===== src/rtl/dz_scan_monitor_if.sv =====
// Scan-side and readout-side signal bundle for the dot-matrix scan monitor.
// The master drives the scan strobes and read address; the slave is the monitor.
interface dz_scan_monitor_if;
  logic [7:0] row;
  logic [7:0] colr;
  logic [7:0] colg;
  logic [2:0] rd_addr;
  logic       err_clr;
  logic [7:0] rd_red;
  logic [7:0] rd_green;
  logic       frame_valid;
  logic       frame_pulse;
  logic       frame_changed;
  logic [7:0] frame_cnt;
  logic       multi_err;
  logic       scan_lost;

  modport master (
    output row, colr, colg, rd_addr, err_clr,
    input  rd_red, rd_green, frame_valid, frame_pulse, frame_changed,
           frame_cnt, multi_err, scan_lost
  );

  modport slave (
    input  row, colr, colg, rd_addr, err_clr,
    output rd_red, rd_green, frame_valid, frame_pulse, frame_changed,
           frame_cnt, multi_err, scan_lost
  );
endinterface


===== src/rtl/dz_scan_monitor.sv =====
// Rebuilds red/green 8x8 frames from a multiplexed row/column scan and exposes
// the last complete frame through a registered read port with status flags.
module dz_scan_monitor #(
  parameter int MIN_HOLD = 4,
  parameter int TIMEOUT  = 1000
) (
  input  logic               clk,
  input  logic               rst,
  dz_scan_monitor_if.slave   bus
);

  localparam logic [3:0] HOLD_CAP = 4'(MIN_HOLD - 2);
  localparam logic [3:0] HOLD_MAX = 4'(MIN_HOLD);
  localparam logic [9:0] TO_LAST  = 10'(TIMEOUT - 1);
  localparam logic [9:0] TO_MAX   = 10'(TIMEOUT);

  logic [7:0] row_p0, row_p1, row_p2;
  logic [7:0] colr_p0, colr_p1, colr_p2;
  logic [7:0] colg_p0, colg_p1, colg_p2;

  logic [3:0] hold_cnt;
  logic [9:0] idle_cnt;
  logic [7:0] seen;
  logic [7:0][7:0] shadow_r, shadow_g, vis_r, vis_g;
  logic [7:0][7:0] shadow_nxt_r, shadow_nxt_g;
  logic [7:0] seen_nxt, sel_n;
  logic [2:0] idx;
  logic       stable, row_idle, row_one, illegal, capture, commit, timeout_hit;

  logic [7:0] rd_red, rd_green, frame_cnt;
  logic       frame_valid, frame_pulse, frame_changed, multi_err, scan_lost;

  // Stage p0/p1: two-flop synchroniser; p2 holds the previous synchronised tuple
  always_ff @(posedge clk or posedge rst) begin
    if (rst) begin
      row_p0  <= '1;
      row_p1  <= '1;
      row_p2  <= '1;
      colr_p0 <= '0;
      colr_p1 <= '0;
      colr_p2 <= '0;
      colg_p0 <= '0;
      colg_p1 <= '0;
      colg_p2 <= '0;
    end else begin
      row_p0  <= bus.row;
      row_p1  <= row_p0;
      row_p2  <= row_p1;
      colr_p0 <= bus.colr;
      colr_p1 <= colr_p0;
      colr_p2 <= colr_p1;
      colg_p0 <= bus.colg;
      colg_p1 <= colg_p0;
      colg_p2 <= colg_p1;
    end
  end

  // Classification of the synchronised tuple and the capture/commit decision
  always_comb begin
    stable   = (row_p1 == row_p2) && (colr_p1 == colr_p2) && (colg_p1 == colg_p2);
    sel_n    = ~row_p1;
    row_idle = (row_p1 == 8'hFF);
    row_one  = !row_idle && ((sel_n & (sel_n - 8'd1)) == 8'd0);
    illegal  = !row_idle && !row_one;
    idx      = 3'd0;
    for (int i = 0; i < 8; i++) begin
      if (!row_p1[i]) idx = 3'(i);
    end
    capture      = stable && row_one && (hold_cnt == HOLD_CAP);
    shadow_nxt_r = shadow_r;
    shadow_nxt_g = shadow_g;
    shadow_nxt_r[idx] = colr_p1;
    shadow_nxt_g[idx] = colg_p1;
    seen_nxt     = seen | (8'd1 << idx);
    commit       = capture && (seen_nxt == 8'hFF);
    timeout_hit  = !capture && (idle_cnt == TO_LAST);
  end

  // Frame assembly, commit, timeout and registered readout
  always_ff @(posedge clk or posedge rst) begin
    if (rst) begin
      hold_cnt      <= '0;
      idle_cnt      <= '0;
      seen          <= '0;
      shadow_r      <= '0;
      shadow_g      <= '0;
      vis_r         <= '0;
      vis_g         <= '0;
      frame_valid   <= 1'b0;
      frame_pulse   <= 1'b0;
      frame_changed <= 1'b0;
      frame_cnt     <= '0;
      multi_err     <= 1'b0;
      scan_lost     <= 1'b0;
      rd_red        <= '0;
      rd_green      <= '0;
    end else begin
      frame_pulse   <= 1'b0;
      frame_changed <= 1'b0;

      if (!stable || illegal)      hold_cnt <= '0;
      else if (hold_cnt < HOLD_MAX) hold_cnt <= hold_cnt + 4'd1;

      // An illegal tuple in the same cycle as err_clr keeps the flag set
      if (illegal)          multi_err <= 1'b1;
      else if (bus.err_clr) multi_err <= 1'b0;

      if (capture) begin
        shadow_r  <= shadow_nxt_r;
        shadow_g  <= shadow_nxt_g;
        seen      <= seen_nxt;
        idle_cnt  <= '0;
        scan_lost <= 1'b0;
        if (commit) begin
          vis_r         <= shadow_nxt_r;
          vis_g         <= shadow_nxt_g;
          seen          <= '0;
          frame_pulse   <= 1'b1;
          frame_changed <= !frame_valid ||
                           ({shadow_nxt_r, shadow_nxt_g} != {vis_r, vis_g});
          frame_valid   <= 1'b1;
          frame_cnt     <= frame_cnt + 8'd1;
        end
      end else begin
        if (idle_cnt < TO_MAX) idle_cnt <= idle_cnt + 10'd1;
        if (timeout_hit) begin
          scan_lost   <= 1'b1;
          seen        <= '0;
          frame_valid <= 1'b0;
        end
      end

      rd_red   <= vis_r[bus.rd_addr];
      rd_green <= vis_g[bus.rd_addr];
    end
  end

  assign bus.rd_red        = rd_red;
  assign bus.rd_green      = rd_green;
  assign bus.frame_valid   = frame_valid;
  assign bus.frame_pulse   = frame_pulse;
  assign bus.frame_changed = frame_changed;
  assign bus.frame_cnt     = frame_cnt;
  assign bus.multi_err     = multi_err;
  assign bus.scan_lost     = scan_lost;

endmodule


===== src/flat_wrapper.sv =====
// flat-port wrapper written by rule: the top's interface ports become plain ports
module dz_scan_monitor_flat 
#(
  parameter int MIN_HOLD = 4,
  parameter int TIMEOUT  = 1000
)
  (clk, rst, bus_row, bus_colr, bus_colg, bus_rd_addr, bus_err_clr, bus_rd_red, bus_rd_green, bus_frame_valid, bus_frame_pulse, bus_frame_changed, bus_frame_cnt, bus_multi_err, bus_scan_lost);
  dz_scan_monitor_if bus_i ();
  input  logic clk;
  input  logic rst;
  input wire logic [$bits(bus_i.row)-1:0] bus_row;
  input wire logic [$bits(bus_i.colr)-1:0] bus_colr;
  input wire logic [$bits(bus_i.colg)-1:0] bus_colg;
  input wire logic [$bits(bus_i.rd_addr)-1:0] bus_rd_addr;
  input wire logic [$bits(bus_i.err_clr)-1:0] bus_err_clr;
  output wire logic [$bits(bus_i.rd_red)-1:0] bus_rd_red;
  output wire logic [$bits(bus_i.rd_green)-1:0] bus_rd_green;
  output wire logic [$bits(bus_i.frame_valid)-1:0] bus_frame_valid;
  output wire logic [$bits(bus_i.frame_pulse)-1:0] bus_frame_pulse;
  output wire logic [$bits(bus_i.frame_changed)-1:0] bus_frame_changed;
  output wire logic [$bits(bus_i.frame_cnt)-1:0] bus_frame_cnt;
  output wire logic [$bits(bus_i.multi_err)-1:0] bus_multi_err;
  output wire logic [$bits(bus_i.scan_lost)-1:0] bus_scan_lost;
  assign bus_i.row = bus_row;
  assign bus_i.colr = bus_colr;
  assign bus_i.colg = bus_colg;
  assign bus_i.rd_addr = bus_rd_addr;
  assign bus_i.err_clr = bus_err_clr;
  assign bus_rd_red = bus_i.rd_red;
  assign bus_rd_green = bus_i.rd_green;
  assign bus_frame_valid = bus_i.frame_valid;
  assign bus_frame_pulse = bus_i.frame_pulse;
  assign bus_frame_changed = bus_i.frame_changed;
  assign bus_frame_cnt = bus_i.frame_cnt;
  assign bus_multi_err = bus_i.multi_err;
  assign bus_scan_lost = bus_i.scan_lost;
  dz_scan_monitor #(.MIN_HOLD(MIN_HOLD), .TIMEOUT(TIMEOUT)) u_core (.clk(clk), .rst(rst), .bus(bus_i));
endmodule

===== config.mk =====
export PLATFORM = asap7
export DESIGN_NAME = dz_scan_monitor_flat
export DESIGN_NICKNAME = d
export VERILOG_FILES = /design/src/rtl/dz_scan_monitor_if.sv /design/src/rtl/dz_scan_monitor.sv /design/src/flat_wrapper.sv
export SDC_FILE = /design/constraint.sdc
export NUM_CORES = 1
export LEC_CHECK = 0
export BUFFER_PORTS_ARGS = -buffer_cell BUFx2_ASAP7_75t_R
export CAP_MARGIN = 20
export CORE_MARGIN = 1.2
export CORE_UTILIZATION = 57
export CORNER = TC
export CTS_CLUSTER_DIAMETER = 20
export DETAILED_ROUTE_END_ITERATION = 10
export GPL_TIMING_DRIVEN = 0
export MAX_ROUTING_LAYER = M5
export PLACE_DENSITY = 0.79
export SLEW_MARGIN = 20
export SYNTH_ARGS = -nofsm -noshare
export SYNTH_HDL_FRONTEND = slang
export SYNTH_SLANG_ARGS = --single-unit
export TNS_END_PERCENT = 100

===== constraint.sdc =====
# times in ps, capacitances in fF
create_clock -name clk -period 1470 [get_ports clk]
set_input_delay 0 -clock clk [delete_from_list [all_inputs] [get_ports clk]]
set_output_delay 0 -clock clk [all_outputs]
set_load 10 [all_outputs]

# [Word level (Yosys, flattened, before mapping)]
# Index checks and enable logic that the tools add are counted.
[op_classes] n_addsub=4 order_cmp=5 eq_ne=9 shift=1 muxes=33 bitwise=3 reduce_logical=23
[op_table] op="64-bit bitwise mux" count=2
[op_table] op="128-bit inequality test" count=1
[op_table] op="8-bit binary-select mux with 3-bit select" count=2
[op_table] op="8-bit two-way mux" count=6
[op_table] op="8-bit demux with 3-bit select" count=1
[op_table] op="8-bit == test" count=3
[op_table] op="10-bit two-way mux" count=2
[op_table] op="8-bit == test (second input constant)" count=2
[op_table] op="1-bit two-way mux" count=12
[op_table] op="3-bit two-way mux" count=4
[op_table] op="10-bit by 1-bit adder with 10-bit output (second input constant)" count=1
[op_table] op="10-bit == test (second input constant)" count=1
[op_table] op="10-bit < comparator (second input constant)" count=1
[op_table] op="1-bit logical AND" count=9
[op_table] op="8-bit by 1-bit adder with 8-bit output (second input constant)" count=1
[op_table] op="8-bit AND" count=1
[op_table] op="8-bit logical NOT" count=1
[op_table] op="3-bit by 4-bit < comparator with 1-bit output (second input constant)" count=2
[op_table] op="4-bit two-way mux" count=2
[op_table] op="8-bit NOT" count=1
[op_table] op="8-bit OR" count=1
[op_table] op="2-bit nonzero test" count=4
[op_table] op="1-bit by 3-bit << shifter with 8-bit output (first input constant)" count=1
[op_table] op="8-bit by 1-bit subtractor with 8-bit output (second input constant)" count=1
[op_table] op="9 further kinds" count=16
[word_totals] regBits=379 inputBits=30 output_inout_bits=29 wordCells=130

# [Logic depth before layout (Yosys ltp)]
# Gate-level depths: netlist of run 1.
[depth] ltp_word=16 ltp_mapped=13 mapped_depth_nobuf=9

# [Worst setup path before layout of run 1]
# OpenSTA, ideal clock, no wires.
[synth_path] path_type="register to register" startpoint="register u_core.row_p1[6]" endpoint="register u_core.frame_cnt[7] (netlist: u_core.bus.frame_cnt[7])" setup_time_ps=26.2 t_arrival_ps=410.2 required_time_ps=1443.8 path_slack_ps=1033.6 stages_incl_launch_ff=12 path_buffers=2 period_less_slack_ps=436.4 path_cell_list="DFFASRHQNx1 BUFx3 XOR2x2 OR4x1 OR4x1 NOR2x2 AND3x1 BUFx3 NAND2x1 OR4x1 OR5x1 XNOR2x1"
[synth_between] elab_chain_len=9 elab_cells_between_ends=19 classes_between="1 x add/sub; 3 x eq/ne; 1 x shift; 2 x mux; 3 x bitwise; 9 x reduce/logical"
[synth_lines] item="from (decl)" line="dz_scan_monitor.sv:17" source="logic [7:0] row_p0, row_p1, row_p2;"
[synth_lines] item="from (signal assigned)" line="dz_scan_monitor.sv:47" source="row_p1 <= row_p0;"
[synth_lines] item="8-bit NOT" line="dz_scan_monitor.sv:61" source="sel_n = ~row_p1;"
[synth_lines] item="8-bit by 1-bit subtractor with 8-bit output" line="dz_scan_monitor.sv:63" source="row_one = !row_idle && ((sel_n & (sel_n - 8'd1)) == 8'd0);"
[synth_lines] item="8-bit AND" line="dz_scan_monitor.sv:63"
[synth_lines] item="8-bit logical NOT" line="dz_scan_monitor.sv:63"
[synth_lines] item="1-bit logical AND" line="dz_scan_monitor.sv:63"
[synth_lines] item="1-bit logical AND (2 in a row)" line="dz_scan_monitor.sv:69" source="capture = stable && row_one && (hold_cnt == HOLD_CAP);"
[synth_lines] item="1-bit logical AND" line="dz_scan_monitor.sv:75" source="commit = capture && (seen_nxt == 8'hFF);"
[synth_lines] item="2-bit AND reduction (no source line) *"
[synth_lines] item="to (signal assigned)" line="dz_scan_monitor.sv:122" source="frame_cnt <= frame_cnt + 8'd1;"
[synth_lines] item="to (decl)" line="dz_scan_monitor.sv:30" source="logic [7:0] rd_red, rd_green, frame_cnt;"
# Mark *: on every way between the ends. The rest lies on a longest branch, timed or not.
# A chain may end at the register's enable or synchronous reset.

# [Worst setup path in the final report of run 1]
[layout_path] startpoint="register u_core.colg_p1[3]" endpoint="register u_core.vis_r[47] (netlist bit)"
[layout_between] elab_chain_len=6
[layout_lines] item="from (decl)" line="dz_scan_monitor.sv:19" source="logic [7:0] colg_p0, colg_p1, colg_p2;"
[layout_lines] item="from (signal assigned)" line="dz_scan_monitor.sv:53" source="colg_p1 <= colg_p0;"
[layout_lines] item="8-bit == test *" line="dz_scan_monitor.sv:60" source="stable = (row_p1 == row_p2) && (colr_p1 == colr_p2) && (colg_p1 == colg_p2);"
[layout_lines] item="1-bit logical AND *" line="dz_scan_monitor.sv:60"
[layout_lines] item="1-bit logical AND * (2 in a row)" line="dz_scan_monitor.sv:69"
[layout_lines] item="1-bit logical AND" line="dz_scan_monitor.sv:75"
[layout_lines] item="2-bit AND reduction (no source line) *"
[layout_lines] item="to (signal assigned)" line="dz_scan_monitor.sv:115" source="vis_r <= shadow_nxt_r;"
[layout_lines] item="to (decl)" line="dz_scan_monitor.sv:24" source="logic [7:0][7:0] shadow_r, shadow_g, vis_r, vis_g;"
# Marks and branches as above.

==> out/results.txt, run 1 <==
status: completed
DRT iter0 DRCs: 748
gr usage total: 21.5%
CP max FO: 10
top cells by area, synth: DFFASRHQNx1 48%, OA21x2 11%, NAND2x1 8.6%
PwrDens: 1400 mW/mm^2
layout net count: 2,706
final hold vios: 0
Slew Viols, Final: 0
CP endpoint kind: flop
vias in the first global route: 20,229
max_cap viols: 0
total chip power: 0.492 mW
CTS clk-pin slew, worst paths: 18 ps
via count: 23,964
R2R depth: 11
post-synthesis compound-gate area fraction: 23.5%
CTS Sinks: 379
Setup Crit Path Kind: reg -> reg
n_diodes: 0
Avg Vias per Cell: 8.38
Synth async-reset ratio: 100%
final setup margin: 900 ps
latest clock arrival within the worst-skew pair: 99 ps
hold path depth: 7
sequential area share after synthesis: 47.8%
Post-synth top flop: DFFASRHQNx1
hold_buf cts: 178
first-pass GRT wire length: 12.8 mm
Yosys reg bits: 379
CTS tree: done
fin crit period: 570 ps
Initial Util: 57.9%
worst r2r dst: u_core.vis_r[47]$_DFFE_PP0P_
Post CTS Setup Buffer Count: 0
mapped cell area: 301 sq um
startpoint types: flop
worst r2r src: u_core.colg_p1[3]$_DFF_PP0_
H-tree lvl count: 1
DR DRC count: 0
utilization after layout: 67.6%
dpl hpwl: 6.47 mm
GP Congestion: 0.798
largest net degree at the start of global routing: 81
WL/cell: 3.14 um
area grow syn2layout: 16.8%
I/O Buffers: 57
remaining antenna violation count: 0
Final setup viols: 0
Worst-Margin Slew: 177 ps
Remaining Overflow, GRT: 0
min-delay src: bus_row[5]
final non-filler cell total: 2,860
CTS buffer count: 22
reg2reg setup slack: 900 ps
Hold Path Class: in -> reg
Min-Delay Endpoint: u_core.row_p0[5]$_DFF_PP1_
adder-cell share of the synthesized area: 0.0436%
largest family of logic cells by synthesized area: compound AO/OA/AOI/OAI gates
top-area cell type share of the netlist area: 47.8%
post-synth top area cell: DFFASRHQNx1
Distinct cells, synth: 41
unrepaired setup endpoints after global routing: no
# resized after CTS: 0
warnings from Yosys: 1
Die Ht: 25.4 um
Cells after DPL: 2,642
clock skew: 10.9 ps
Slew HR: 44.7%
die area: 644 sq um
crit path DAT: 645 ps
TNS Setup: 0 ps
Max Buffers Root-to-Sink: 3
Max Freq: 1760 MHz
Pleak: 283 nW
drt total wl: 8.99 mm
share of cells above drive strength 1: 36.7%
Pre-Repair DR Iteration Count: 4
die width: 25.4 um
simple-gate share of the synthesized area: 17.8%
Mapped Cells: 2,034
core box area: 519 sq um
clock tree root buffer cell: BUFx8
worst vdd ir: 0.000805 V
Final period util: 38.8%
Ports: 59
Row Count: 84
xor and xnor area share after synthesis: 4.75%
worst slack, placed: 923 ps
Syn Area/Cell: 0.148 sq um
Crit path required time: 1545 ps
==> cell usage after synthesis, drive strengths merged (2+ instances only) <==
cell type	count
OA31	2
OR5	12
OA211	58
XNOR2	53
AND4	36
AOI22	13
AO221	8
BUF	145
AND3	57
AND5	8
AND2	42
OR4	27
NAND2	295
AO21	112
OA22	9
DFFASRHQN	379
AOI221	3
INV	174
XOR2	36
AO32	3
OAI21	14
AO222	3
OA222	2
OR2	33
OAI22	17
AOI21	79
AO22	8
NOR2	32
OR3	48
OA21	320
==> cell usage in the layout, fill, tap and decap left out, types with 52 or more instances in the layout <==
| master | count |
|---|---|
| DFFASRHQNx1 | 379 |
| TIEHIx1 | 379 |
| INVx1 | 172 |
| BUFx2 | 361 |
| AND3x1 | 57 |
| OA21x2 | 320 |
| NAND2x1 | 295 |
| XNOR2x2 | 52 |
| AO21x1 | 112 |
| OA211x2 | 58 |
| AOI21x1 | 79 |
==> critical path: stages (launching register included) <==
cell and delay [ps]:
DFFASRHQNx1 95, INVx1 83, AO22x1 47, OR4x1 46
NOR2x2 24, AND3x1 30, BUFx3 27, NAND2x1 24
BUFx2 44, BUFx2 54, NAND2x1 24, OA21x2 24
==> report_power, final <==
| part | switching [mW] | internal [mW] | total [mW] |
|---|---|---|---|
| Sequential | 0.00180 | 0.186 | 0.188 |
| Clock | 0.119 | 0.111 | 0.230 |
| Combinational | 0.0467 | 0.0273 | 0.0742 |
| Total | 0.167 | 0.325 | 0.492 |
==> sequential cells by signal, indices dropped and copies added, names as in the netlist <==
name                      count
u_core.bus.rd_green           8
u_core.bus.multi_err          1
u_core.row_p1                 8
u_core.seen                   8
u_core.bus.scan_lost          1
u_core.colg_p1                8
u_core.colr_p1                8
u_core.shadow_g              64
u_core.shadow_r              64
u_core.colg_p0                8
u_core.vis_r                 64
u_core.bus.rd_red             8
u_core.bus.frame_cnt          8
u_core.colr_p0                8
u_core.bus.frame_valid        1
u_core.bus.frame_pulse        1
u_core.hold_cnt               4
u_core.idle_cnt              10
u_core.vis_g                 64
u_core.bus.frame_changed      1
u_core.colg_p2                8
u_core.colr_p2                8
u_core.row_p2                 8
u_core.row_p0                 8
==> layout make-up <==
cell class	count	area [sq um]
Sequential cell	379	144
Clock buffer	26	7.35
Buffer	145	10.9
Tie cell	379	16.6
Tap cell	168	4.90
Inverter	174	7.73
Multi-Input combinational cell	1335	138
Clock inverter	14	2.26
Fill cell	2575	168
Timing Repair Buffer	240	19.3
==> through the flow <==
stage / hold slack, ps / instance area (sq um)
final: 4.32 / 351
after detailed placement: 5.48 / 329
after global routing: 0.418 / 351
after global placement: 5.36 / 326
after CTS: 0.0176 / 351
after floorplan: -10.4 / 317
==> worst max path at each step <==
stage	startpoint	to	cells past startpoint	slack, ps
2_1_floorplan	rst	u_core.row_p0[0]$_DFF_PP1_	1	729
3_3_place_gp	rst	u_core.row_p1[3]$_DFF_PP1_	2	511
3_5_place_dp	u_core.colg_p1[3]$_DFF_PP0_	u_core.bus.frame_cnt[7]$_DFFE_PP0P_	10	923
4_1_cts	u_core.colg_p1[3]$_DFF_PP0_	u_core.vis_r[47]$_DFFE_PP0P_	11	913
5_1_grt	u_core.colg_p1[3]$_DFF_PP0_	u_core.vis_r[47]$_DFFE_PP0P_	11	895
6_report	u_core.colg_p1[3]$_DFF_PP0_	u_core.vis_r[47]$_DFFE_PP0P_	11	900
==> per-layer routing <==
layer,GRT usage [%],vias to the layer above,share of wire (%),routed length [um]
M1,-,7800,-,-
M7,-,-,0,0
M2,36.9,13175,29,2600
M5,4.05,0,4.3,389
M3,33.3,2714,48,4320
M4,6.85,275,19,1680
M6,-,0,0,0
==> kinds of logic (layout without fill, tap and decap cells) <==
group           count (synthesis)  after routing
fa+ha+maj                       1              1
compound gates                653            653
other cells                     1            379
flops                         379            379
buf+inv                       319            599
simple gates                  592            592
xor+xnor                       89             89
(Power assumes the default switching activity.)
==> run 2, diff against run 1 <==
- CORE_UTILIZATION: 57 -> 60
- clock period: 1470 -> 590 ps (I/O delays scaled with it)
==> out/results.txt, run 2 (same netlist as run 1, synthesis figures left out) <==
GR Layer Usage M4: 6.92% (+0.066 points)
worst hold slack: 3.59 ps (-0.732 ps)
share of cells above drive strength 1: 36.4% (-0.26 points)
via count: 23,979 (+0.063%)
gr usage total: 22.5% (+1.0 points)
Ports: 59 (unchanged)
Slew Viols, Final: 0 (unchanged)
status: completed
latest clock arrival within the worst-skew pair: 99 ps (about the same)
remaining antenna violation count: 0 (unchanged)
Remaining Overflow, GRT: 0 (unchanged)
unrepaired setup endpoints after global routing: no
Pleak: 282 nW (-0.44%)
final setup margin: 10.3 ps (-890 ps)
Initial Util: 60.9% (+3.0 points)
Pre-Repair DR Iteration Count: 4 (unchanged)
Final period util: 98.3% (+59 points)
fin crit period: 580 ps (+9.93 ps)
drt total wl: 9.02 mm (+0.27%)
dpl hpwl: 6.47 mm (about the same)
worst r2r src: u_core.colg_p1[3]$_DFF_PP0_
largest net degree at the start of global routing: 104 (+28%)
area grow syn2layout: 16.3%
Setup Crit Path Kind: reg -> reg
Row Count: 82 (-2.4%)
Max Buffers Root-to-Sink: 3 (unchanged)
DRT iter0 DRCs: 710 (-5.1%)
M3 Track Usage GR: 34.9% (+1.6 points)
CTS Sinks: 379 (unchanged)
most frequent cells in the layout: 379 x DFFASRHQNx1, 379 x TIEHIx1, 354 x BUFx2, 320 x OA21x2, 295 x NAND2x1
layout net count: 2,696 (-0.37%)
Post CTS Setup Buffer Count: 0 (unchanged)
CP endpoint kind: flop
Hold Path Class: in -> reg
Avg Vias per Cell: 8.43 (+0.59%)
CTS buffer count: 22 (unchanged)
DP Area: 328 sq um (-0.16%)
TNS Setup: 0 ps (unchanged)
min-delay src: bus_row[7]
Final setup viols: 0 (unchanged)
worst slack, placed: 29.7 ps (-893 ps)
clock tree root buffer cell: BUFx8
Slew HR: 40.8% (-3.9 points)
worst vdd ir: 0.00277 V (+240%)
I/O Buffers: 57 (unchanged)
vias in the first global route: 20,072 (-0.78%)
CTS tree: done
CP Launch Point: u_core.colg_p1[3]$_DFF_PP0_
Design Area, Final: 350 sq um (-0.44%)
GRT busiest layer: M2
first-pass GRT wire length: 12.8 mm (-0.24%)
GP Congestion: 0.757 (-5.1%)
core box area: 494 sq um (-4.9%)
die width: 24.8 um (-2.3%)
H-tree lvl count: 1 (unchanged)
# fillers: 2,474 (-3.9%)
startpoint types: flop
WL/cell: 3.17 um (+0.80%)
M2 usage: 39.2% (+2.3 points)
PwrDens: 3500 mW/mm^2 (+150%)
final hold vios: 0 (unchanged)
CTS clk-pin slew, worst paths: 19 ps (about the same)
total chip power: 1.22 mW (+150%)
clock skew: 9.52 ps (-1.43 ps)
max_cap viols: 0 (unchanged)
n_diodes: 0 (unchanged)
die area: 614 sq um (-4.5%)
Max Freq: 1730 MHz (-1.7%)
Crit path required time: 666 ps (-879 ps)
Worst-Margin Slew: 189 ps (+12.5 ps)
crit path DAT: 656 ps (+11 ps)
Die Ht: 24.8 um (-2.3%)
DR DRC count: 0 (unchanged)
CP max FO: 10 (unchanged)
[run 2: cell count changes in the layout (fill, tap and decap cells not counted), sizes merged]
cell | before | now
CKINVDC | 4 | 2
INV | 184 | 182
BUF | 411 | 404
[run 2: path summary, 6_finish.rpt]
| path | to | cells after the start | slack (ps) |
|---|---|---|---|
| max in group asynchronous | u_core.row_p2[3]$_DFF_PP1_ | 10 | 360 |
| min | u_core.row_p0[7]$_DFF_PP1_ | 7 | 4 |
| min in group asynchronous | u_core.bus.frame_cnt[5]$_DFFE_PP0P_ | 8 | 17 |
| max reg2reg | u_core.bus.frame_cnt[7]$_DFFE_PP0P_ | 10 | 10 |
| max | u_core.bus.frame_cnt[7]$_DFFE_PP0P_ | 10 | 10 |
| min reg2reg | u_core.row_p1[1]$_DFF_PP1_ | 1 | 42 |
[run 2: final cells by class]
class,instances,area [sq um],area share (%)
tap,164,4.78,1.37
sequential,379,144,41.1
multi-input combinational,1335,138,39.6
inverter,174,7.77,2.22
clock buffer,29,7.70,2.20
buffer,145,10.9,3.11
tie,379,16.6,4.74
timing repair buffer,230,18.2,5.21
clock inverter,10,1.52,0.434
[run 2: critical path, cell delays in order (launching register included)]
cell	delay, ps
DFFASRHQNx1	97
INVx1	88
AO22x1	46
OR4x1	44
NOR2x2	22
AND3x1	30
BUFx3	26
NAND2x1	22
OR4x1	74
OR5x1	66
XNOR2x1	15
[run 2: through the flow]
stage,util (%),instances
final,70.8,2845
after global routing,70.8,2845
after CTS,70.8,2845
after detailed placement,66.4,2637
after global placement,66.1,2633
after floorplan,-,2412
[run 2: report_power, final]
part / internal, mW / leakage [nW] / switching [mW]
clock network: 0.284 / 13.4 / 0.290
registers: 0.463 / 56.7 / 0.00455
logic: 0.0666 / 212 / 0.116
total: 0.814 / 282 / 0.411
[run 2: routing by layer]
layer,routed length (um),part of all wire [%]
M3,4330,48
M2,2600,29
M6,0,0
M4,1730,19
M5,355,3.9
M7,0,0
[run 2: repair_timing]
action	CTS	global route
endpoints found under the setup margin	0	0
hold endpoints to repair	153	0
resized for setup	0	0
hold buffers	169	0
==> run 3, diff against run 2 <==
- CORE_MARGIN: 1.2 -> default
- CORE_UTILIZATION: 60 -> 50
- PLACE_DENSITY: 0.79 -> 0.68
==> out/results.txt, run 3 (same netlist as run 1, synthesis figures left out) <==
status: completed
Die Ht: 26.5 um (+7.0%)
Pleak: 285 nW (+1.0%)
R2R depth: 11 (+1)
GP Congestion: 0.762 (+0.67%)
vias in the first global route: 20,045 (-0.13%)
Slew HR: 33.1% (-7.8 points)
CP endpoint kind: flop
crit path DAT: 656 ps (about the same)
dpl hpwl: 6.77 mm (+4.6%)
Final period util: 98.7% (+0.47 points)
via count: 23,550 (-1.8%)
share of cells above drive strength 1: 36.9% (+0.52 points)
latest clock arrival within the worst-skew pair: 102 ps (+3 ps)
# fillers: 3,201 (+29%)
Final setup viols: 0 (unchanged)
H-tree lvl count: 1 (unchanged)
M2 Wirelength: 3.05 mm (+17%)
Crit path required time: 664 ps (-2 ps)
PwrDens: 3540 mW/mm^2 (+1.2%)
Initial Util: 50.6% (-10 points)
Avg Vias per Cell: 8.17 (-3.1%)
DRT iter0 DRCs: 728 (+2.5%)
Worst-Margin Slew: 214 ps (+24.8 ps)
CP max FO: 10 (unchanged)
max_cap viols: 0 (unchanged)
Max Buffers Root-to-Sink: 3 (unchanged)
total chip power: 1.25 mW (+2.0%)
M4 wire length: 1.52 mm (-12%)
Design Area, Final: 352 sq um (+0.81%)
DP Area: 329 sq um (+0.14%)
core box area: 594 sq um (+20%)
drt total wl: 9.34 mm (+3.6%)
reg2reg setup slack: 8 ps (-3 ps)
Hold Path Class: in -> async
DR DRC count: 0 (unchanged)
WL/cell: 3.24 um (+2.2%)
I/O Buffers: 57 (unchanged)
Post CTS Setup Buffer Count: 0 (unchanged)
Slew Viols, Final: 0 (unchanged)
fin crit period: 582 ps (+2.75 ps)
layout net count: 2,716 (+0.74%)
Pre-Repair DR Iteration Count: 4 (unchanged)
area grow syn2layout: 17.2%
remaining antenna violation count: 0 (unchanged)
Multi-input gate area: 138 sq um (unchanged)
# resized after CTS: 0 (unchanged)
Setup Crit Path Kind: reg -> reg
Sequential Area: 144 sq um (unchanged)
CTS buffer count: 23 (+4.5%)
worst r2r src: u_core.colg_p1[3]$_DFF_PP0_
die area: 703 sq um (+15%)
first-pass GRT wire length: 13.1 mm (+2.6%)
Ports: 59 (unchanged)
worst hold slack: 13.0 ps (+9.39 ps)
final non-filler cell total: 2,883 (+1.3%)
Cells after DPL: 2,653 (+0.61%)
routed wl M3: 4.39 mm (+1.4%)
most frequent cells in the layout: 379 x DFFASRHQNx1, 379 x TIEHIx1, 371 x BUFx2, 320 x OA21x2, 295 x NAND2x1
largest net degree at the start of global routing: 95 (-8.7%)
gr usage total: 20.4% (-2.1 points)
worst vdd ir: 0.00204 V (-26%)
clock skew: 13.0 ps (+3.48 ps)
Remaining Overflow, GRT: 0 (unchanged)
unrepaired setup endpoints after global routing: no
clock tree root buffer cell: BUFx8
GR Layer Usage M4: 5.46% (-1.5 points)
n_diodes: 0 (unchanged)
CTS Sinks: 379 (unchanged)
CTS clk-pin slew, worst paths: 21 ps (+3 ps)
CTS tree: done
worst r2r dst: u_core.vis_r[2]$_DFFE_PP0P_
M2 usage: 36.8% (-2.4 points)
die width: 26.5 um (+7.0%)
M3 Track Usage GR: 30.9% (-4.0 points)
startpoint types: flop
Max Freq: 1720 MHz (-0.47%)
Row Count: 90 (+9.8%)
GRT busiest layer: M2
final hold vios: 0 (unchanged)
==> run 3: layer usage <==
metal / up-vias / part of all wire, %
M5: 0 / 4.0
M2: 13240 / 33
M6: 0 / 0
M3: 2269 / 47
M4: 219 / 16
M1: 7822 / -
M7: - / 0
==> run 3: worst max-delay path by stage <==
stage	start	slack, ps	end	depth (start not counted)
4_1_cts	u_core.colg_p1[3]$_DFF_PP0_	23	u_core.vis_r[19]$_DFFE_PP0P_	11
2_1_floorplan	rst	94	u_core.row_p0[0]$_DFF_PP1_	1
5_1_grt	u_core.colg_p1[3]$_DFF_PP0_	2	u_core.vis_r[3]$_DFFE_PP0P_	11
6_report	u_core.colg_p1[3]$_DFF_PP0_	8	u_core.vis_r[2]$_DFFE_PP0P_	11
3_5_place_dp	u_core.colg_p1[3]$_DFF_PP0_	34	u_core.bus.frame_cnt[7]$_DFFE_PP0P_	10
3_3_place_gp	rst	-68	u_core.row_p2[3]$_DFF_PP1_	2
==> run 3: worst max-delay path: stages, from the launching register on <==
cell	delay, ps
DFFASRHQNx1	100
INVx1	85
AO22x1	47
OR4x1	45
NOR2x2	23
AND3x1	32
BUFx3	27
NAND2x1	24
BUFx2	42
BUFx2	53
NAND2x1	22
OA21x2	24
==> run 3: area by class of cell <==
| type | instances | area share [%] |
|---|---|---|
| plain buffers | 145 | 3.09 |
| clock inverters | 12 | 0.488 |
| well taps | 180 | 1.49 |
| flip-flops and latches | 379 | 40.8 |
| clock buffers | 30 | 2.27 |
| tie cells | 379 | 4.70 |
| repair buffers | 249 | 5.70 |
| multi-input cells | 1335 | 39.3 |
| inverters | 174 | 2.20 |
==> run 3: timing repair <==
item,CTS,global route
hold buffers,183,3
endpoints found under the hold margin,328,8
setup endpoints to repair,0,0
==> run 3: per-stage QoR <==
step / worst slack [ps] / TNS (ps) / util, %
global placement: -68.4 / -1429 / 55.0
finish: 7.56 / 0 / 59.3
global route: 1.62 / 0 / 59.3
detailed placement: 34.0 / 0 / 55.3
floorplan: 93.7 / 0 / -
CTS: 22.6 / 0 / 59.1
==> run 3: report_power, final <==
group	internal (mW)	switching [mW]
combinational	0.0692	0.117
clock	0.297	0.298
sequential	0.463	0.00446
total	0.829	0.420
